File: src/rtl/mul_issue_ctrl.sv
// ---------------------------------------------------------------------------
// mul_issue_ctrl
// Control stage in front of the radix-4 iterative multiplier used for the
// RV32M MUL / MULH / MULHSU / MULHU instructions. Holds exactly one operation
// at a time:
//   IDLE  -> accept a request from execute issue and latch its operands
//   ISSUE -> hand the operands and sign controls to the multiplier
//   WAIT  -> take the 64-bit product and keep the low or high word
//   DONE  -> present the registered result to writeback until accepted
// If either operand is zero and ZERO_BYPASS is set, the multiplier is skipped
// and a zero result goes straight to DONE. A flush cancels the op in any state.
//
// Ports
//   clock, reset (async, active-low), flush
//   req_*          : issue request (valid/ready, op, rs1, rs2, rd tag)
//   busy           : an op is in flight
//   mul_in_*       : operand handshake to the multiplier (sign[1]=rs1, [0]=rs2)
//   mul_out_*      : product handshake from the multiplier
//   mul_flush      : flush forwarded to the multiplier
//   wb_*           : registered result handshake to writeback
// ---------------------------------------------------------------------------
module mul_issue_ctrl #(
    parameter int ZERO_BYPASS = 1,
    parameter int TAG_W       = 5
) (
    input  logic             clock,
    input  logic             reset,
    input  logic             flush,
    input  logic             req_valid,
    output logic             req_ready,
    input  logic [1:0]       req_op,
    input  logic [31:0]      req_rs1,
    input  logic [31:0]      req_rs2,
    input  logic [TAG_W-1:0] req_rd,
    output logic             busy,
    output logic             mul_in_valid,
    input  logic             mul_in_ready,
    output logic [1:0]       mul_in_sign,
    output logic [31:0]      mul_in_a,
    output logic [31:0]      mul_in_b,
    input  logic             mul_out_valid,
    output logic             mul_out_ready,
    input  logic [63:0]      mul_out_prod,
    output logic             mul_flush,
    output logic             wb_valid,
    input  logic             wb_ready,
    output logic [31:0]      wb_data,
    output logic [TAG_W-1:0] wb_rd
);

    localparam logic [1:0] OP_MUL    = 2'd0;
    localparam logic [1:0] OP_MULH   = 2'd1;
    localparam logic [1:0] OP_MULHSU = 2'd2;
    localparam logic [1:0] OP_MULHU  = 2'd3;

    typedef enum logic [1:0] {
        ST_IDLE  = 2'd0,
        ST_ISSUE = 2'd1,
        ST_WAIT  = 2'd2,
        ST_DONE  = 2'd3
    } state_t;

    state_t             state_q,  state_d;
    logic [31:0]        rs1_q,    rs1_d;
    logic [31:0]        rs2_q,    rs2_d;
    logic [1:0]         op_q,     op_d;
    logic [TAG_W-1:0]   rd_q,     rd_d;
    logic [31:0]        result_q, result_d;

    logic               zero_operand;

    assign zero_operand = (ZERO_BYPASS != 0) && ((req_rs1 == 32'd0) || (req_rs2 == 32'd0));

    // Next-state and register update
    always_comb begin
        state_d  = state_q;
        rs1_d    = rs1_q;
        rs2_d    = rs2_q;
        op_d     = op_q;
        rd_d     = rd_q;
        result_d = result_q;

        case (state_q)
            ST_IDLE: begin
                if (req_valid && !flush) begin
                    rs1_d = req_rs1;
                    rs2_d = req_rs2;
                    op_d  = req_op;
                    rd_d  = req_rd;
                    if (zero_operand) begin
                        result_d = 32'd0;
                        state_d  = ST_DONE;
                    end else begin
                        state_d  = ST_ISSUE;
                    end
                end
            end
            ST_ISSUE: begin
                if (!flush && mul_in_ready) begin
                    state_d = ST_WAIT;
                end
            end
            ST_WAIT: begin
                if (mul_out_valid && !flush) begin
                    result_d = (op_q == OP_MUL) ? mul_out_prod[31:0] : mul_out_prod[63:32];
                    state_d  = ST_DONE;
                end
            end
            ST_DONE: begin
                if (!flush && wb_ready) begin
                    state_d = ST_IDLE;
                end
            end
            default: state_d = ST_IDLE;
        endcase

        // Flush wins over every handshake that would otherwise fire this cycle.
        if (flush) begin
            state_d = ST_IDLE;
        end
    end

    always_ff @(posedge clock or negedge reset) begin
        if (!reset) begin
            state_q  <= ST_IDLE;
            rs1_q    <= '0;
            rs2_q    <= '0;
            op_q     <= '0;
            rd_q     <= '0;
            result_q <= '0;
        end else begin
            state_q  <= state_d;
            rs1_q    <= rs1_d;
            rs2_q    <= rs2_d;
            op_q     <= op_d;
            rd_q     <= rd_d;
            result_q <= result_d;
        end
    end

    // Sign controls only driven while offering the op, so they read 0 otherwise.
    always_comb begin
        mul_in_sign = 2'b00;
        if (state_q == ST_ISSUE) begin
            case (op_q)
                OP_MUL, OP_MULH: mul_in_sign = 2'b11;
                OP_MULHSU:       mul_in_sign = 2'b10;
                OP_MULHU:        mul_in_sign = 2'b00;
                default:         mul_in_sign = 2'b00;
            endcase
        end
    end

    assign req_ready     = (state_q == ST_IDLE);
    assign busy          = (state_q != ST_IDLE);
    assign mul_in_valid  = (state_q == ST_ISSUE) && !flush;
    assign mul_in_a      = rs1_q;
    assign mul_in_b      = rs2_q;
    assign mul_out_ready = (state_q == ST_WAIT);
    assign mul_flush     = flush;
    assign wb_valid      = (state_q == ST_DONE) && !flush;
    assign wb_data       = result_q;
    assign wb_rd         = rd_q;

endmodule
File: config.mk
export PLATFORM = ihp-sg13g2
export DESIGN_NAME = mul_issue_ctrl
export DESIGN_NICKNAME = d
export VERILOG_FILES = /design/src/rtl/mul_issue_ctrl.sv
export SDC_FILE = /design/constraint.sdc
export NUM_CORES = 1
export LEC_CHECK = 0
export BUFFER_PORTS_ARGS = -buffer_cell sg13g2_buf_2
export CAP_MARGIN = 10
export CORE_ASPECT_RATIO = 1.75
export CORE_MARGIN = 24
export CORE_UTILIZATION = 50
export CTS_BUF_LIST = sg13g2_buf_2 sg13g2_buf_4 sg13g2_buf_8
export CTS_CLUSTER_SIZE = 5
export DETAILED_ROUTE_END_ITERATION = 8
export PLACE_DENSITY = 0.89
export SYNTH_ARGS = -nofsm -noshare
export SYNTH_HDL_FRONTEND = slang
export SYNTH_SLANG_ARGS = --single-unit
File: constraint.sdc
create_clock -name clock -period 2 [get_ports clock]
set_clock_uncertainty 0.1 [all_clocks]
set_input_delay 0.4 -clock clock [delete_from_list [all_inputs] [get_ports clock]]
set_output_delay 0.4 -clock clock [all_outputs]
set_load 0.01 [all_outputs]
==> results of run 1 <==
## logic make-up after synthesis
group,after synthesis,share of synthesized area (%)
AND/OR/NAND/NOR,35,3.87
AO/OA/AOI/OAI,102,12.1
flip-flops,105,53.5
buffers and inverters,64,10.7
multiplexers,105,19.8
## final cells by class
type,instances,area [um2]
repair buffers,311,2710
clock buffers,17,401
fillers,869,6660
clock inverters,7,38.1
multi-input cells,242,3450
inverters,33,185
flip-flops and latches,105,5140
## registers in the layout, indices dropped and copies added (netlist names)
register / count
mul_in_a: 32
wb_data: 32
mul_in_b: 32
op_q: 2
state_q: 2
wb_rd: 5
## power groups by stage
stage	Clock (W)	Sequential, W	Combinational (W)
3_3_place_gp	0	0.00359	0.00137
5_1_grt	0.00122	0.00363	0.00151
4_1_cts	0.00115	0.00359	0.00142
3_5_place_dp	0	0.00361	0.00142
6_report	0.00112	0.00358	0.00140
2_1_floorplan	0	0.00366	0.000749
## critical path, stage by stage
cell and delay, ns:
buf_2 0.06, nor4_1 0.36, and4_1 0.29, a221oi_1 0.14, buf_2 0.16, buf_1 0.14, a21o_1 0.15
## through the flow
stage	hold WS (ns)	utilization (%)	instance area (um2)
after floorplan	0.208	-	9620
after global placement	0.208	61.8	11500
after CTS	0.219	64.2	11900
final	0.216	64.2	11900
after global routing	0.222	64.2	11900
after detailed placement	0.209	61.8	11500
## per-layer routing
layer   global-route usage (%)  routed length (um)
Metal5                       0                   0
Metal3                    14.5               11200
Metal2                    23.6               12900
Metal4                  0.0885                 343
## layout by cell type, fill, tap and decap left out, types with 3 or more instances in the layout
cell type and count:
buf_2 252, dfrbpq_1 105, mux2_1 104, a21o_1 65, buf_1 59, inv_1 39
a21oi_1 34, buf_8 17, nor4_1 16, and4_1 4, nor2_1 3
## path summary, 6_finish.rpt
| path | start | end | slack (ns) | cells past startpoint |
|---|---|---|---|---|
| max | req_rs2[25] | wb_data[28]$_DFFE_PN0P_ | 0.31 | 7 |
| min | mul_in_b[12]$_DFFE_PN0P_ | mul_in_b[12]$_DFFE_PN0P_ | 0.22 | 1 |
| max reg2reg | state_q[0]$_DFFE_PN0P_ | wb_data[28]$_DFFE_PN0P_ | 0.49 | 7 |
| min reg2reg | mul_in_b[12]$_DFFE_PN0P_ | mul_in_b[12]$_DFFE_PN0P_ | 0.22 | 1 |
| max in group asynchronous | reset | wb_data[8]$_DFFE_PN0P_ | 0.94 | 3 |
| min in group asynchronous | reset | mul_in_a[10]$_DFFE_PN0P_ | 0.35 | 1 |
==> impl_metrics.json, run 1 <==
{
  "vias": 4142,
  "grt_max_degree": 17,
  "coreArea_mm2": 0.0186,
  "tightest_slew_ns": 0.397,
  "grt_pass1_vias": 4422,
  "power_frac_comb_pct": 23.0,
  "ant_nets": 0,
  "switching_share_pct": 21.4,
  "drc_errors": 0,
  "dieHeight_um": 231,
  "synth_cells": 411,
  "worstPathRequired_ns": 2.01,
  "synth-seq-cells": 105,
  "path_clk_slew_ns": 0.03,
  "grt_pass1_wl_um": 35900,
  "fin_crit_sh_pct": 84.5,
  "end_kind": "flip-flop",
  "synth_area_leaders": "dfrbpq_1 (53%), mux2_1 (20%), a21o_1 (8.6%)",
  "htreeDepth": 4,
  "rsz0062_at_grt": "no",
  "ys.flop_type": "dfrbpq_1",
  "syn_area_per_cell_um2": 23.4,
  "dr.pass1.iters": 4,
  "drive_gt1_share_pct": 38.0,
  "synth_top_area_share_pct": 53.5,
  "p_per_area_mw_per_mm2": 512,
  "ys_warn_count": 1,
  "syn_to_final_growth_pct": 24.0,
  "clockBufferDepth": 2,
  "die_area_mm2": 0.0354,
  "place.port_buffers": 250,
  "totalPowerFinal_w": 0.00611,
  "drv_fanout": 1,
  "gr-total-overflow": 0,
  "max_freq_mhz": 591,
  "viasPerCell": 5.79,
  "irDropWorstVdd_uv": 4250,
  "yosysUniqueCellTypes": 25,
  "cts_tree": "done",
  "synthTopCellsByCount": "dfrbpq_1 (105), mux2_1 (104), a21o_1 (65)",
  "wl_per_cell_um": 34.2,
  "die_x_um": 153,
  "hold_viol": 0,
  "slew_viol_final": 0,
  "yosysSeqAreaShare_pct": 53.5,
  "yosysMostFrequentCell": "dfrbpq_1",
  "start_util_pct": 51.7,
  "setup_ws_ns": 0.309,
  "netlist.top_cell.by_area": "dfrbpq_1",
  "synth.net_count": 553,
  "drt-total-wl_um": 24400,
  "min_period_ns": 1.69,
  "post-place-cells": 691,
  "drtIter0Drc": 204,
  "rows": 47,
  "internal-power_w": 0.00480,
  "stdcell_count": 715,
  "num_tap_cells": 0,
  "finalSetupTns_ns": 0,
  "clock_sinks": 105,
  "crit_fanout": 8,
  "hold_path.class": "reg2reg",
  "timing.max_cap.violations": 0,
  "gp_congestion": 0.628,
  "cp_data_arrival_time_ns": 1.70,
  "pre_cts_slack_ns": 0.0766,
  "finalSetupViolCount": 0,
  "grt_util_all_layers_pct": 9.30,
  "cellLeakagePower_nw": 513,
  "pwr-share-seq_pct": 58.6,
  "cts-resized-gates": 0,
  "pwr-share-clk_pct": 18.4,
  "cts_setup_buffers": 0,
  "critPathKind": "in2reg",
  "finalNetCount": 852,
  "diodes": 0,
  "outcome": "finished, violations left",
  "antenna_found_initial": 0,
  "clock_latency_ns": 0.22,
  "relSlewSlack_pct": 84.2,
  "ios": 251,
  "violations": "max-fanout violations",
  "clockRootBuffer": "buf_8",
  "dp_hpwl_um": 21200,
  "cts_hold_buf": 0,
  "startpoint_type": "input pin",
  "netSwitchingPower_w": 0.00131,
  "syn_area_mm2": 0.00962,
  "cts-buffers-inserted": 17
}
Power figures use the tool's default switching activity.
==> run 2, diff against run 1 <==
- clock period: 2 -> 1.6 ns (I/O delays scaled with it)
==> impl_metrics.json, run 2 (synthesis results as in run 1) <==
{
  "clockRootBuffer": "buf_8",
  "slew_viol_final": 0,
  "ios": 251,
  "hold_path.class": "in2reg",
  "rows": 47,
  "drc_errors": 0,
  "place.port_buffers": 250,
  "pre_cts_slack_ns": -0.115,
  "p_per_area_mw_per_mm2": 638,
  "drt-total-wl_um": 25000,
  "worstPathRequired_ns": 1.61,
  "mostFrequentLayoutCell": "buf_2",
  "fin_area_mm2": 0.0120,
  "dp_hpwl_um": 21400,
  "reg2reg_from": "state_q[0]$_DFFE_PN0P_",
  "use_metal4_pct": 0,
  "diodes": 0,
  "cp_data_arrival_time_ns": 1.55,
  "wl_per_cell_um": 34.9,
  "min_period_ns": 1.54,
  "htreeDepth": 4,
  "start_util_pct": 51.7,
  "antenna_found_initial": 0,
  "drv_fanout": 1,
  "grt_pass1_wl_um": 36700,
  "top_usage_layer": "Metal2",
  "fillers": 864,
  "grt.metal2_usage_pct": 24.9,
  "viasPerCell": 5.89,
  "clockBufferDepth": 2,
  "cts_setup_buffers": 0,
  "max_stage_delay_ns": 0.35,
  "timing.max_cap.violations": 0,
  "cts-buffers-inserted": 17,
  "violations": "max-fanout violations",
  "hold_start": "req_rd[0]",
  "critPathKind": "in2reg",
  "vias": 4222,
  "crit_path_start": "req_rs2[25]",
  "relSlewSlack_pct": 84.5,
  "grt_max_degree": 17,
  "clock_latency_ns": 0.23,
  "finalNetCount": 854,
  "crit_fanout": 8,
  "grtUsagemetal3_pct": 14.3,
  "ant_nets": 0,
  "irDropWorstVdd_uv": 5230,
  "hold_viol": 0,
  "totalPowerFinal_w": 0.00765,
  "fin_crit_sh_pct": 96.5,
  "utilization_pct": 64.5,
  "layout_common_cells": "buf_2 (262), dfrbpq_1 (105), mux2_1 (104)",
  "die_area_mm2": 0.0354,
  "place_area_mm2": 0.0116,
  "grt_util_all_layers_pct": 9.50,
  "dr.pass1.iters": 4,
  "clock_sinks": 105,
  "max_freq_mhz": 648,
  "rsz0062_at_grt": "no",
  "cpMostUsedCell": "buf_2",
  "die_x_um": 153,
  "finalSetupViolCount": 0,
  "path_clk_slew_ns": 0.03,
  "dieHeight_um": 231,
  "syn_to_final_growth_pct": 24.7,
  "cts_tree": "done",
  "coreArea_mm2": 0.0186,
  "cp_slowest_cell": "nor4_1",
  "cts_hold_buf": 0,
  "grt_pass1_vias": 4496,
  "num_tap_cells": 0,
  "cts-resized-gates": 0,
  "tightest_slew_ns": 0.388,
  "gr-total-overflow": 0,
  "gp_congestion": 0.627,
  "end_kind": "flip-flop",
  "setup_ws_ns": 0.0564,
  "startpoint_type": "input pin",
  "outcome": "finished, violations left",
  "cellLeakagePower_nw": 509,
  "drtIter0Drc": 312,
  "path_cells": "buf_2 -> nor4_1 -> and4_1 -> a221oi_1 -> buf_4 -> buf_2 -> a21o_1",
  "drive_gt1_share_pct": 39.7
}
==> run 2: stage by stage <==
| stage | hold slack [ns] | std cells | TNS [ns] |
|---|---|---|---|
| 2_1_floorplan | 0.208 | 411 | 0 |
| 3_3_place_gp | 0.208 | 693 | -3.00 |
| 3_5_place_dp | 0.210 | 693 | -2.71 |
| 4_1_cts | 0.163 | 717 | 0 |
| 5_1_grt | 0.129 | 717 | 0 |
| 6_report | 0.178 | 717 | 0 |
==> run 2: routing by layer <==
layer	share of wire, %	wire [um]	vias to the layer above
Metal1	-	-	2147
Metal2	53	13300	1980
Metal3	44	10900	95
Metal4	3.0	740	0
Metal5	0	0	-
==> run 2: worst paths after layout <==
path	endpoint	slack (ns)	depth (start not counted)
max in group asynchronous	mul_in_b[14]$_DFFE_PN0P_	0.71	3
worst min register to register	mul_in_a[13]$_DFFE_PN0P_	0.22	1
worst min-delay path	wb_rd[0]$_DFFE_PN0P_	0.18	2
worst max-delay path	wb_data[20]$_DFFE_PN0P_	0.06	7
min in group asynchronous	mul_in_a[10]$_DFFE_PN0P_	0.27	1
worst max register to register	wb_data[2]$_DFFE_PN0P_	0.21	7
==> run 2: power by group <==
part / total, W / switching, W / internal [W]
logic: 0.00177 / 0.000792 / 0.000976
registers: 0.00448 / 0.000234 / 0.00424
clock network: 0.00140 / 0.000614 / 0.000788
total: 0.00765 / 0.00164 / 0.00601
==> run 2: area by class of cell <==
type	instances	area [um2]	share of cell area, %
clock inverters	7	38.1	0.318
clock buffers	17	401	3.34
repair buffers	313	2780	23.2
multi-input cells	242	3450	28.7
flip-flops and latches	105	5140	42.9
inverters	33	185	1.54
==> run 2: critical path, delay by kind of cell <==
| family | cells | cell delay, ns |
|---|---|---|
| compound gates | 2 | 0.26 |
| buf+inv | 3 | 0.31 |
| simple gates | 2 | 0.65 |
==> run 3, diff against run 2 <==
- ABC_AREA: default -> 1
- PLACE_DENSITY: 0.89 -> 0.9
==> impl_metrics.json, run 3 <==
{
  "drt-total-wl_um": 24500,
  "cp_data_arrival_time_ns": 1.45,
  "gp_congestion": 0.595,
  "vias": 4536,
  "syn_area_mm2": 0.00936,
  "startpoint_type": "flip-flop",
  "coreArea_mm2": 0.0183,
  "wl_metal3_um": 11900,
  "place.port_buffers": 250,
  "path_clk_slew_ns": 0.04,
  "timing.max_cap.violations": 0,
  "cts_hold_buf": 0,
  "crit_fanout": 8,
  "netlist.top_cell.by_area": "dfrbpq_1",
  "fin_crit_sh_pct": 89.7,
  "cts-resized-gates": 0,
  "ys.flop_type": "dfrbpq_1",
  "synthTopCellsByCount": "dfrbpq_1 (105), nand2_2 (63), mux2_1 (53), o21ai_1 (53), nand2_1 (51)",
  "layout_common_cells": "buf_2 (260), dfrbpq_1 (105), nand2_2 (63)",
  "outcome": "finished, violations left",
  "rsz0062_at_grt": "no",
  "num_tap_cells": 0,
  "slew_viol_final": 0,
  "worstPathRequired_ns": 1.61,
  "synth.net_count": 670,
  "synth_area_leaders": "dfrbpq_1 (55%), mux2_1 (10%), nand2_2 (7.3%)",
  "synth_cells": 528,
  "clockBufferDepth": 2,
  "dr.pass1.iters": 4,
  "cp_top_family": "simple AND/OR/NAND/NOR gates",
  "yosysMostFrequentCell": "dfrbpq_1",
  "dp_hpwl_um": 21400,
  "finalSetupTns_ns": 0,
  "pre_cts_slack_ns": -0.0179,
  "ant_nets": 0,
  "wl_per_cell_um": 29.3,
  "gr-total-overflow": 0,
  "path_buf_inv": 2,
  "diodes": 0,
  "p_per_area_mw_per_mm2": 811,
  "syn_to_final_growth_pct": 31.2,
  "yosysSeqAreaShare_pct": 55.0,
  "die_area_mm2": 0.0347,
  "start_util_pct": 51.0,
  "max_freq_mhz": 697,
  "ios": 251,
  "synth_top_area_share_pct": 55.0,
  "top_usage_layer": "Metal2",
  "relSlewSlack_pct": 87.6,
  "wl_metal4_um": 600,
  "drive_gt1_share_pct": 43.6,
  "tightest_slew_ns": 0.311,
  "viasPerCell": 5.41,
  "wl_metal2_um": 12000,
  "critPathKind": "reg2reg",
  "yosysUniqueCellTypes": 20,
  "finalSetupViolCount": 0,
  "hold_path.class": "in2reg",
  "path_cells": "nor2_1 -> buf_2 -> buf_1 -> o21ai_1 -> a21oi_1 -> nand3_1 -> nand2_2",
  "post-place-cells": 815,
  "syn_area_per_cell_um2": 17.7,
  "min_period_ns": 1.43,
  "drc_errors": 0,
  "utilization_pct": 67.0,
  "drtIter0Drc": 156,
  "finalNetCount": 976,
  "use_metal4_pct": 0.225,
  "htreeDepth": 4,
  "end_kind": "flip-flop",
  "violations": "max-fanout violations",
  "cellLeakagePower_nw": 470,
  "die_x_um": 151,
  "clock_sinks": 105,
  "clock_latency_ns": 0.23,
  "drv_fanout": 1,
  "rows": 47,
  "hold_viol": 0,
  "stdcell_count": 839,
  "clockRootBuffer": "buf_8",
  "max_stage_delay_ns": 0.27,
  "cts-buffers-inserted": 17,
  "irDropWorstVdd_uv": 13700,
  "cp_slowest_cell": "nor2_1",
  "cts_tree": "done",
  "dieHeight_um": 229,
  "synth-seq-cells": 105,
  "grt_pass1_vias": 4842,
  "grt_util_all_layers_pct": 9.68,
  "grtUsagemetal3_pct": 16.4,
  "cts_setup_buffers": 0,
  "grt.metal2_usage_pct": 22.9,
  "setup_ws_ns": 0.165,
  "mostFrequentLayoutCell": "buf_2",
  "grt_max_degree": 17,
  "ys_warn_count": 1,
  "antenna_found_initial": 0,
  "grt_pass1_wl_um": 36300
}
## run 3: cell types whose count changed after synthesis, moves of 5 or more
| cell | before | now |
|---|---|---|
| buf_1 | 1 | 6 |
| nand2_1 | 0 | 51 |
| inv_2 | 0 | 15 |
| o21ai_1 | 2 | 53 |
| buf_2 | 5 | 20 |
| mux2_1 | 104 | 53 |
| a21o_1 | 65 | 1 |
| nor4_1 | 16 | 0 |
| nor3_1 | 0 | 6 |
| nand2_2 | 0 | 63 |
| nor2_1 | 3 | 29 |
| inv_1 | 32 | 42 |
| nand3_1 | 1 | 34 |
| buf_16 | 11 | 0 |
## run 3: logic make-up (layout without fill, tap and decap cells)
| logic type | Yosys count | in the layout | synth area share [%] |
|---|---|---|---|
| AO/OA/AOI/OAI | 90 | 90 | 8.76 |
| buffers and inverters | 91 | 402 | 7.83 |
| flip-flops | 105 | 105 | 55.0 |
| multiplexers | 53 | 53 | 10.3 |
| AND/OR/NAND/NOR | 189 | 189 | 18.2 |
## run 3: path summary, 6_finish.rpt
check	startpoint	endpoint	slack, ns	depth (start not counted)
worst max-delay path	op_q[1]$_DFFE_PN0P_	wb_data[29]$_DFFE_PN0P_	0.17	7
worst min-delay path	req_rs2[27]	mul_in_b[27]$_DFFE_PN0P_	0.16	3
worst max register to register	op_q[1]$_DFFE_PN0P_	wb_data[29]$_DFFE_PN0P_	0.17	7
worst min register to register	wb_data[17]$_DFFE_PN0P_	wb_data[17]$_DFFE_PN0P_	0.19	2
max in group asynchronous	reset	mul_in_b[8]$_DFFE_PN0P_	0.69	3
min in group asynchronous	reset	mul_in_a[10]$_DFFE_PN0P_	0.26	1
## run 3: layout make-up
| class | count | area (um2) |
|---|---|---|
| Fill cell | 882 | 6050 |
| Sequential cell | 105 | 5140 |
| Multi-Input combinational cell | 332 | 3480 |
| Timing Repair Buffer | 321 | 2880 |
| Clock buffer | 17 | 401 |
| Inverter | 57 | 337 |
| Clock inverter | 7 | 38.1 |
## run 3: power breakdown
part	total [W]	switching (W)	internal, W
registers	0.00537	0.000385	0.00498
clock network	0.00142	0.000628	0.000788
logic	0.00318	0.00169	0.00149
total	0.00996	0.00270	0.00726
## run 3: worst min-delay path: cells and delay by family
kind | cells | cell delay (ns)
buf+inv | 2 | 0.09
compound gates | 1 | 0.05
## run 3: stage by stage
stage               area [um2]  power [W]  hold WS [ns]
global placement         11800    0.00850         0.175
global route             12300     0.0105         0.135
floorplan                 9360    0.00710         0.192
CTS                      12300     0.0100         0.139
detailed placement       11800    0.00860         0.178
finish                   12300    0.00996         0.162
## run 3: metal layers
metal | vias up | share of wire, %
Metal3 | 80 | 49
Metal2 | 2042 | 49
Metal5 | - | 0.21
Metal1 | 2412 | -
Metal4 | 2 | 2.4
